==> src/rtl/jedro_1_arb_pkg.sv <==
// Shared types and address helpers for the jedro_1 memory arbiter.
// Addresses pass through the helpers zero-extended to 64 bits so any ADDR_WIDTH up to 64 fits.
package jedro_1_arb_pkg;

  typedef enum logic [1:0] {
    OWN_NONE  = 2'd0,
    OWN_INSTR = 2'd1,
    OWN_DATA  = 2'd2
  } owner_e;

  localparam logic [3:0] BE_ALL = 4'hF;

  function automatic logic [63:0] word_addr(input logic [63:0] byte_addr);
    return byte_addr >> 2;
  endfunction

  function automatic logic in_range(input logic [63:0] byte_addr, input int unsigned depth);
    return byte_addr < ({32'd0, depth} << 2);
  endfunction

endpackage

==> src/rtl/jedro_1_arb_starve_cnt.sv <==
// Counts consecutive denied instruction-request cycles; raises force_o at STARVE_LIMIT.
module jedro_1_arb_starve_cnt #(
  parameter int STARVE_LIMIT = 4
) (
  input  logic clk_i,
  input  logic rst_i,
  input  logic i_req_i,
  input  logic i_gnt_i,
  output logic force_o
);

  logic [3:0] cnt_q;

  assign force_o = (cnt_q == 4'(STARVE_LIMIT));

  always_ff @(posedge clk_i) begin
    if (rst_i) begin
      cnt_q <= '0;
    end else if (!i_req_i || i_gnt_i) begin
      cnt_q <= '0;
    end else if (!force_o) begin
      cnt_q <= cnt_q + 4'd1;
    end
  end

endmodule

==> src/rtl/jedro_1_mem_arbiter.sv <==
// Shares one single-port RAM between instr fetch and load/store, data first, bounded instr starvation.
// Optional perf counters enabled by defining JEDRO_1_MEM_ARB_PERF_EN.
module jedro_1_mem_arbiter
  import jedro_1_arb_pkg::*;
#(
  parameter int DATA_WIDTH   = 32,
  parameter int ADDR_WIDTH   = 32,
  parameter int MEM_DEPTH    = 1024,
  parameter int STARVE_LIMIT = 4,
  localparam int AW          = $clog2(MEM_DEPTH)
) (
  input  logic                  clk_i,
  input  logic                  rst_i,
  input  logic                  i_req_i,
  input  logic [ADDR_WIDTH-1:0] i_addr_i,
  output logic                  i_gnt_o,
  output logic                  i_rvalid_o,
  output logic [DATA_WIDTH-1:0] i_rdata_o,
  output logic                  i_err_o,
  input  logic                  d_req_i,
  input  logic                  d_we_i,
  input  logic [3:0]            d_be_i,
  input  logic [ADDR_WIDTH-1:0] d_addr_i,
  input  logic [DATA_WIDTH-1:0] d_wdata_i,
  output logic                  d_gnt_o,
  output logic                  d_rvalid_o,
  output logic [DATA_WIDTH-1:0] d_rdata_o,
  output logic                  d_err_o,
  output logic                  ram_en_o,
  output logic [3:0]            ram_we_o,
  output logic [AW-1:0]         ram_addr_o,
  output logic [DATA_WIDTH-1:0] ram_wdata_o,
  input  logic [DATA_WIDTH-1:0] ram_rdata_i
`ifdef JEDRO_1_MEM_ARB_PERF_EN
  ,
  output logic [31:0]           perf_conflict_o,
  output logic [31:0]           perf_forced_o
`endif
);

  // Handshake: a request is accepted in the cycle *_gnt_o is high; the
  // matching *_rvalid_o follows exactly one cycle later and is never stalled.
  logic        i_req_v, d_req_v;
  logic        force_i;
  logic        i_gnt, d_gnt;
  logic [63:0] sel_addr;
  logic        sel_ok;
  owner_e      owner_q;
  logic        err_q, wr_q;

  assign i_req_v = i_req_i & ~rst_i;
  assign d_req_v = d_req_i & ~rst_i;

  assign d_gnt = d_req_v & ~(force_i & i_req_v);
  assign i_gnt = i_req_v & ~d_gnt;

  assign i_gnt_o = i_gnt;
  assign d_gnt_o = d_gnt;

  assign sel_addr = d_gnt ? 64'(d_addr_i) : 64'(i_addr_i);
  assign sel_ok   = in_range(sel_addr, MEM_DEPTH);

  assign ram_en_o    = (i_gnt | d_gnt) & sel_ok;
  assign ram_we_o    = (d_gnt & d_we_i & sel_ok) ? d_be_i : 4'd0;
  assign ram_addr_o  = AW'(word_addr(sel_addr));
  assign ram_wdata_o = d_wdata_i;

  jedro_1_arb_starve_cnt #(
    .STARVE_LIMIT(STARVE_LIMIT)
  ) u_starve (
    .clk_i  (clk_i),
    .rst_i  (rst_i),
    .i_req_i(i_req_v),
    .i_gnt_i(i_gnt),
    .force_o(force_i)
  );

  always_ff @(posedge clk_i) begin
    if (rst_i) begin
      owner_q <= OWN_NONE;
      err_q   <= 1'b0;
      wr_q    <= 1'b0;
    end else begin
      owner_q <= d_gnt ? OWN_DATA : (i_gnt ? OWN_INSTR : OWN_NONE);
      err_q   <= (i_gnt | d_gnt) & ~sel_ok;
      wr_q    <= d_gnt & d_we_i;
    end
  end

  // Gating with rst_i drops a response whose grant preceded a reset cycle.
  assign i_rvalid_o = (owner_q == OWN_INSTR) & ~rst_i;
  assign d_rvalid_o = (owner_q == OWN_DATA) & ~rst_i;
  assign i_err_o    = i_rvalid_o & err_q;
  assign d_err_o    = d_rvalid_o & err_q;
  assign i_rdata_o  = (i_rvalid_o & ~err_q) ? ram_rdata_i : '0;
  assign d_rdata_o  = (d_rvalid_o & ~err_q & ~wr_q) ? ram_rdata_i : '0;

`ifdef JEDRO_1_MEM_ARB_PERF_EN
  logic [31:0] conflict_q, forced_q;

  always_ff @(posedge clk_i) begin
    if (rst_i) begin
      conflict_q <= '0;
      forced_q   <= '0;
    end else begin
      if (i_req_v && d_req_v && conflict_q != '1) conflict_q <= conflict_q + 32'd1;
      if (force_i && i_gnt && d_req_v && forced_q != '1) forced_q <= forced_q + 32'd1;
    end
  end

  assign perf_conflict_o = conflict_q;
  assign perf_forced_o   = forced_q;
`endif

endmodule

==> config.mk <==
export PLATFORM = asap7
export DESIGN_NAME = jedro_1_mem_arbiter
export DESIGN_NICKNAME = d
export VERILOG_FILES = /design/src/rtl/jedro_1_arb_pkg.sv /design/src/rtl/jedro_1_arb_starve_cnt.sv /design/src/rtl/jedro_1_mem_arbiter.sv
export SDC_FILE = /design/constraint.sdc
export NUM_CORES = 1
export LEC_CHECK = 0
export BUFFER_PORTS_ARGS = -buffer_cell BUFx2_ASAP7_75t_R
export CAP_MARGIN = 20
export CORE_AREA = 1 1 9 9.2
export CORNER = TC
export DETAILED_ROUTE_END_ITERATION = 8
export DIE_AREA = 0 0 10 10.2
export PLACE_DENSITY = 0.89
export SYNTH_ARGS = -nofsm -noshare
export SYNTH_HDL_FRONTEND = slang
export SYNTH_SLANG_ARGS = --single-unit
export TNS_END_PERCENT = 5
==> constraint.sdc <==
# times in ps, capacitances in fF
create_clock -name clk_i -period 250 [get_ports clk_i]
set_input_delay 25 -clock clk_i [delete_from_list [all_inputs] [get_ports clk_i]]
set_output_delay 25 -clock clk_i [all_outputs]
set_load 10 [all_outputs]
== Yosys cells after proc, flatten, opt, wreduce, memory -nomap -nowiden ==
Cells that the tools add are included.

* Word-level logic and storage cells: 43
* Flip-flop bits (word level): 8
* Memories kept: 0
* Bits in latches: 0
* Input bits: 137
* Memory bits (writable): 0
* Memory bits (read-only): 0

* Reductions and logical operators: 4
* Divide/modulo/power cells: 0
* Equal/unequal tests: 3
* Shift-type cells: 0
* $mul: 0
* $lt $le $gt $ge: 1
* Multiplexer cells: 6
* Bitwise gates (word level): 23
* Add/subtract/negate cells: 1

{| class="wikitable"
|+ Operators by type and width
! kind !! number
|-
| two-way mux 32 bit || 3
|-
| < comparator 32 x 13 -> 1 bit, second input constant || 1
|-
| AND 1 bit || 16
|-
| NOT 1 bit || 6
|-
| adder 4 x 1 -> 4 bit, second input constant || 1
|-
| == test 4 x 3 -> 1 bit, second input constant || 1
|-
| two-way mux 4 bit || 1
|-
| OR reduction 2 bit || 2
|-
| == test 2 x 1 -> 1 bit, second input constant || 1
|-
| == test 2 bit, second input constant || 1
|-
| two-way mux 2 bit || 1
|-
| zero test 1 bit || 1
|-
| logical OR 1 bit || 1
|-
| two-way mux 1 bit || 1
|-
| OR 1 bit || 1
|}

== Longest topological paths before layout ==
Gate-level depths: netlist of the first run.

* Depth in word-level cells: 9
* Mapped depth: 6
* Gate-level depth less buffers: 4

== Cells and area by module ==
From an unflattened synthesis of the first run, not the netlist that was laid out.

* Cell total of the unflattened synthesis: 196
* Area total of the unflattened synthesis: 18.808 um^2

{| class="wikitable"
|+ Modules (own cells, without submodules)
! module !! area each (um^2) !! instances !! cells each
|-
| jedro_1_mem_arbiter || 16.257 || 1 || 178
|-
| jedro_1_arb_starve_cnt || 2.552 || 1 || 18
|}

== Worst setup path after synthesis of the first run ==
No wires, ideal clock.

* Kind: register to output
* From: register u_starve.cnt_q[0]
* To: output port ram_addr_o[1]
* Required time: 225.0 ps
* Data arrival time: 236.4 ps
* Cell stages (with the launch flop): 6
* Path buffers: 1
* Setup slack: -11.4 ps
* Path through: DFFHQNx1 NAND2x1 OR4x1 AND2x4 BUFx6f AO21x1

* Cells in the longest elaborated chain, start to end: 5

{| class="wikitable"
|+ RTL lines
! what !! line !! text
|-
| from (decl) || jedro_1_arb_starve_cnt.sv:12 || <nowiki>logic [3:0] cnt_q;</nowiki>
|-
| from (signal assigned) || jedro_1_arb_starve_cnt.sv:22 || <nowiki>cnt_q <= cnt_q + 4'd1;</nowiki>
|-
| == test 4 x 3 -> 1 bit || jedro_1_arb_starve_cnt.sv:14 || <nowiki>assign force_o = (cnt_q == 4'(STARVE_LIMIT));</nowiki>
|-
| AND 1 bit || jedro_1_mem_arbiter.sv:54 || <nowiki>assign d_gnt = d_req_v & ~(force_i & i_req_v);</nowiki>
|-
| NOT 1 bit || jedro_1_mem_arbiter.sv:54 ||
|-
| AND 1 bit || jedro_1_mem_arbiter.sv:54 ||
|-
| named net d_gnt_o || jedro_1_mem_arbiter.sv:25 || <nowiki>output logic d_gnt_o,</nowiki>
|-
| two-way mux 32 bit || jedro_1_mem_arbiter.sv:60 || <nowiki>assign sel_addr = d_gnt ? 64'(d_addr_i) : 64'(i_addr_i);</nowiki>
|-
| to (decl) || jedro_1_mem_arbiter.sv:31 || <nowiki>output logic [AW-1:0] ram_addr_o,</nowiki>
|}

The timed path passes the listed nets, and every way through them passes these cells.

== Worst setup path in the final report of the first run ==
* From: register u_starve.cnt_q[2]
* To: output port ram_addr_o[8]

* Cells in the longest elaborated chain, start to end: 5

{| class="wikitable"
|+ RTL lines
! what !! line
|-
| == test 4 x 3 -> 1 bit || jedro_1_arb_starve_cnt.sv:14
|-
| AND 1 bit || jedro_1_mem_arbiter.sv:54
|-
| NOT 1 bit || jedro_1_mem_arbiter.sv:54
|-
| AND 1 bit || jedro_1_mem_arbiter.sv:54
|-
| two-way mux 32 bit || jedro_1_mem_arbiter.sv:60
|}

Every way passes these cells.

==> reports/metrics.yaml, run 1 <==
fillerInstances: 277
firstDrtPassIters: 3
drive_gt1_share_pct: 76.8
clockRootBuffer: "BUFx2"
fmax_ghz: 3.61
wl_m3_um: 337
crit_fanout: 6
ys_ff_latch: 8
syn-num-nets: 331
ant_nets: 0
start_util_pct: 29.0
ios: 254
synth-simple-area-share_pct: 50.9
clock_latency_ps: 38
synth_cell_types: 24
async_flop_share_pct: 0
drv_cap: 0
power_density_nw_per_um2: 5060
yosysSeqAreaShare_pct: 12.5
worstPathRequired_ps: 225
num_rows: 30
criticalPathCategory: "reg -> out"
antennaDiodeCount: 0
switching_share_pct: 42.5
area_growth_pct: 115
coreArea_um2: 64.3
synth_flop_cell: "DFFHQNx1"
rsz0062_at_grt: "true"
status: "finished with violations"
synth_commonest_cells: "BUFx2 (45), AND3x1 (41), AND2x2 (34)"
violations: "setup timing"
yosys.area_share.adder_pct: 0
synth_area_leaders: "AND3x1 (19%), BUFx2 (18%), AND2x2 (16%)"
startpoint_type: "flop"
clockBufferDepth: 2
worst_ir_drop_vdd_uv: 1340
numClockSinks: 8
worstReg2RegStart: "u_starve.cnt_q[2]"
worst_slack_ps: -26.8
synth.cell_area_um2: 18.6
hold_start: "i_req_i"
cp.arrival_ps: 252
pwr-share-seq_pct: 19.8
clkTransAtPathRegs_ps: 16
hold_buffers: 0
max_slew.worst_pin.slew_ps: 91.2
worst_clock_skew_ps: 2.31
multi_input_area_um2: 13.3
wl_m4_um: 173
cts.htree.levels: 1
fin_nets: 493
comb_power_share_pct: 67.7
grt_overflow: 0
wl_um: 841
yosysMostFrequentCell: "BUFx2"
min_period_ps: 277
die-area_um2: 102
seqCellArea_um2: 2.33
whs_ps: 13.9
m2_length_um: 257
io_buffers: 185
wl_per_cell_um: 2.03
gp_congestion: 0.629
syn_avg_cell_area_um2: 0.0960
setup.worst_path.end_class: "output pin"
hold_path.class: "in -> reg"
synth_top_area_share_pct: 19.2
die_y_um: 10.2
grt_pass1_vias: 2666
die_w_um: 10
stdcell_area_um2: 40.0
track_usage_pct: 9.73
final.period_utilization_pct: 111
placed_area_um2: 32.0
p_leak_nw: 58.6
hpwl_um: 657
synth_comb_area_leader: "simple AND/OR/NAND/NOR gates"
grt_max_degree: 35
synth_compound_area_share_pct: 14.1
vias_per_cell: 6.11
synthXorXnorAreaFrac_pct: 1.72
final_max_slew_viol_count: 0
drc: 0
internal_power_w: 0.000116
yosysTopAreaCell: "AND3x1"
synth_cells: 194
top_layer_used: "M6"
finalSetupViolCount: 80
slowest_delay_ps: 55
drtIter0Drc: 50
power.switching_w: 0.0000861
yosys_warnings: 1
power_frac_clock_pct: 12.5
cts_made_buffers: 3
crit_chain: "BUFx3 > OR4x2 > AND2x4 > AO21x2 > BUFx6f"
relSlewSlack_pct: 71.5
routed-via-count: 2530
grt_pass1_wl_um: 1280
crit_start: "u_starve.cnt_q[2]"
cts_tree: "done"
worst_path_max_delay_cell: "DFFHQNx1"
hold_viol: 0
==> sequential cells by signal, summed over array words and instances (netlist names) <==
register        flops
u_starve.cnt_q      4
owner_q             2
err_q               1
wr_q                1
==> layer usage <==
| metal | track usage (%) | up-vias |
|---|---|---|
| M7 | 0 | - |
| M6 | 0.833 | 0 |
| M5 | 4.71 | 20 |
| M4 | 7.25 | 113 |
| M3 | 17.6 | 256 |
| M2 | 18.0 | 1182 |
| M1 | - | 959 |
==> power by group through the flow <==
stage	Combinational, W	Sequential [W]	Clock (W)
after floorplan	0.000109	0.0000412	0
after global placement	0.000114	0.0000412	0
after detailed placement	0.000115	0.0000412	0
after CTS	0.000136	0.0000402	0.0000249
after global routing	0.000141	0.0000402	0.0000262
final	0.000137	0.0000402	0.0000253
==> cell families after synthesis <==
group,Yosys count
AO/OA/AOI/OAI,25
buffers and inverters,55
flip-flops,8
AND/OR/NAND/NOR,104
XOR/XNOR,2
==> stage by stage <==
step	setup TNS (ps)	cells	power, W	util [%]	worst slack (ps)
after floorplan	-65.3	194	0.000151	-	-6.73
after global placement	-6.46	406	0.000155	49.8	-6.46
after detailed placement	-8.50	406	0.000156	49.8	-8.50
after CTS	-1059	414	0.000201	62.2	-24.7
after global routing	-1763	414	0.000207	62.2	-32.3
final	-1202	414	0.000202	62.2	-26.8
==> placed cells by master, fill, tap and decap left out, drive strengths merged <==
cell type  netlist  routed
AND4             2       2
OAI21            1       1
INV              8       8
AO21            10      10
AND5             1       1
OR4             12      12
AND3            43      43
AND2            35      36
XNOR2            1       1
DFFHQN           8       8
BUF             47     206
XOR2             1       1
AOI211           1       1
OR5              2       2
AO211            1       1
OR3              4       4
NOR2             3       3
OA21            12      12
NAND2            2       2
==> repair_timing <==
item                       4_1_cts  5_1_grt
pin swaps                        9        6
cloned                           3        0
resized for setup              263        3
setup endpoints to repair       81       84
setup buffers                    2        0
==> worst max-delay path, delay by kind of cell (launching register included) <==
family	cells	cell delay [ps]
AOI/OAI and AO/OA	1	26
DFF	1	55
and+or+nand+nor	2	83
buffers and inverters	2	47
==> final timing paths <==
check,to,slack [ps],cells after the start
worst min-delay path,u_starve.cnt_q[1],14,2
worst min register to register,u_starve.cnt_q[0],86,2
worst max-delay path,ram_addr_o[8],-27,5
worst max register to register,u_starve.cnt_q[2],48,5
==> area by class of cell <==
cell class | instances | share of cell area (%)
Multi-Input combinational cell | 132 | 33.3
Sequential cell | 8 | 5.83
Inverter | 8 | 0.911
Timing Repair Buffer | 203 | 55.0
Clock buffer | 3 | 0.547
Tap cell | 60 | 4.37
No activity file was read; power rests on OpenSTA's default activity.
==> run 2: changes to the inputs <==
--- a/config.mk
+++ b/config.mk
@@ -9,6 +9,7 @@
 export CAP_MARGIN = 20
 export CORE_AREA = 1 1 9 9.2
 export CORNER = TC
+export CTS_BUF_LIST = BUFx8_ASAP7_75t_R BUFx16f_ASAP7_75t_R
 export DETAILED_ROUTE_END_ITERATION = 8
 export DIE_AREA = 0 0 10 10.2
 export PLACE_DENSITY = 0.89
==> run 2 against run 1 <==
  * The flow still finishes with violations (setup timing)
  * Fmax decreased by 0.21%
  * Global-route usage increased by 0.064 points
  * Sequential power about the same
  * Routed wire length increased by 0.48%
  * Design area increased by 0.98%
  * Critical path depth unchanged
  * Critical path type unchanged
==> reports/metrics.yaml, run 2 (same netlist as run 1, synthesis figures left out) <==
crit_start: "u_starve.cnt_q[1]"
die-area_um2: 102
start_util_pct: 29.0
grt_use_m3_pct: 17.9
crit_chain: "INVx1 > OR4x2 > AND2x4 > AO21x2 > BUFx6f"
layout_commonest_cell: "BUFx2"
num_rows: 30
setup_tns_ps: -1358
cts.htree.levels: 1
numClockSinks: 8
hold_viol: 0
largest_reg_flops: 4
antennaDiodeCount: 0
largest-register: "u_starve.cnt_q"
p_total_w: 0.000232
area_growth_pct: 117
finalSetupViolCount: 80
min_period_ps: 277
cpLargestDelayFamily: "simple AND/OR/NAND/NOR gates"
gp_congestion: 0.629
clkTransAtPathRegs_ps: 10
ios: 254
grt_pass1_wl_um: 1280
hpwl_um: 657
clockRootBuffer: "BUFx8"
grt_pass1_vias: 2654
firstDrtPassIters: 3
dp_slack_ps: -8.50
pwr-share-seq_pct: 17.5
final_max_slew_viol_count: 0
coreArea_um2: 64.3
hold_path_end: "u_starve.cnt_q[1]"
top_usage_layer: "M2"
die_w_um: 10
grt_overflow: 0
p_leak_nw: 59.3
switching_share_pct: 37.5
track_usage_pct: 9.79
drtIter0Drc: 44
hold_path_depth: 2
fmax_ghz: 3.61
worstPathBufferInverterCount: 2
drv_cap: 0
drive_gt1_share_pct: 76.9
comb_power_share_pct: 59.2
top_regs: "u_starve.cnt_q (4), owner_q (2)"
ff2ff_path_depth: 5
dp_cells: 406
power_frac_clock_pct: 23.4
crit_fanout: 6
io_buffers: 185
criticalPathCategory: "reg -> out"
worst_ir_drop_vdd_uv: 1820
final.period_utilization_pct: 111
reg2reg_to: "u_starve.cnt_q[2]"
wl_per_cell_um: 2.04
wl_um: 845
slowest_delay_ps: 57
cp.arrival_ps: 252
vias_per_cell: 6.13
finalNonFillerCells: 415
power_density_nw_per_um2: 5730
violations: "setup timing"
rsz0062_at_grt: "true"
worstPathRequired_ps: 225
power.switching_w: 0.0000868
hold_start: "i_req_i"
cts_made_buffers: 3
status: "finished with violations"
die_y_um: 10.2
grt_use_m4_pct: 7.57
hold_buffers: 0
ant_nets: 0
cts_tree: "done"
clock_latency_ps: 42
mostFrequentLayoutCells: "BUFx2 (101), BUFx6f (81), AND3x1 (39)"
relSlewSlack_pct: 72.0
startpoint_type: "flop"
hold_path.class: "in -> reg"
worst_slack_ps: -27.4
clockBufferDepth: 2
internal_power_w: 0.000145
worst_clock_skew_ps: 0.735
whs_ps: 12.6
worst_path_max_delay_cell: "DFFHQNx1"
max_slew.worst_pin.slew_ps: 89.5
grt_max_degree: 35
use_m2_pct: 18.0
rrSetupSlack_ps: 50
routed-via-count: 2545
fin_nets: 494
worst-path-stages: 5
worstReg2RegStart: "u_starve.cnt_q[1]"
fillerInstances: 270
setup.worst_path.end_class: "output pin"
drc: 0
## run 2: cell count changes in the layout (fill, tap and decap cells not counted), sizes merged
cell,delta
BUF,+1
## run 2: per-layer routing
| layer | routed length (µm) | vias to the layer above |
|---|---|---|
| M4 | 174 | 109 |
| M1 | - | 961 |
| M7 | 0 | - |
| M5 | 63 | 20 |
| M6 | 5 | 0 |
| M3 | 340 | 253 |
| M2 | 260 | 1202 |
## run 2: repair_timing
| action | 4_1_cts | 5_1_grt |
|---|---|---|
| cloned | 3 | 0 |
| setup buffers | 2 | 1 |
| pin swaps | 9 | 7 |
| hold endpoints to repair | 0 | 0 |
| gates resized for setup | 265 | 1 |
| endpoints found under the setup margin | 81 | 82 |
## run 2: power by group through the flow
stage / clock (W) / sequential, W / combinational, W
after detailed placement: 0 / 0.0000412 / 0.000115
after CTS: 0.0000543 / 0.0000405 / 0.000136
after floorplan: 0 / 0.0000412 / 0.000109
after global placement: 0 / 0.0000412 / 0.000114
after global routing: 0.0000558 / 0.0000405 / 0.000141
final: 0.0000541 / 0.0000405 / 0.000137
## run 2: final cells by class
type / instances / area (µm²) / share of cell area [%]
timing repair buffer: 204 / 22.1 / 54.7
multi-input combinational: 132 / 13.3 / 33.0
tap: 60 / 1.75 / 4.33
clock buffer: 3 / 0.525 / 1.30
inverter: 8 / 0.365 / 0.902
sequential: 8 / 2.33 / 5.77
## run 2: worst max-delay path by stage
stage,slack [ps],to
final,-27,ram_addr_o[8]
after global routing,-32,ram_addr_o[2]
after CTS,-27,ram_addr_o[2]
after detailed placement,-8,ram_en_o
after global placement,-6,ram_en_o
after floorplan,-7,i_rdata_o[22]
## run 2: stage by stage
stage / area, µm² / utilization [%]
floorplan: 18.9 / -
global placement: 32.0 / 49.8
detailed placement: 32.0 / 49.8
CTS: 40.3 / 62.7
global route: 40.4 / 62.8
finish: 40.4 / 62.8
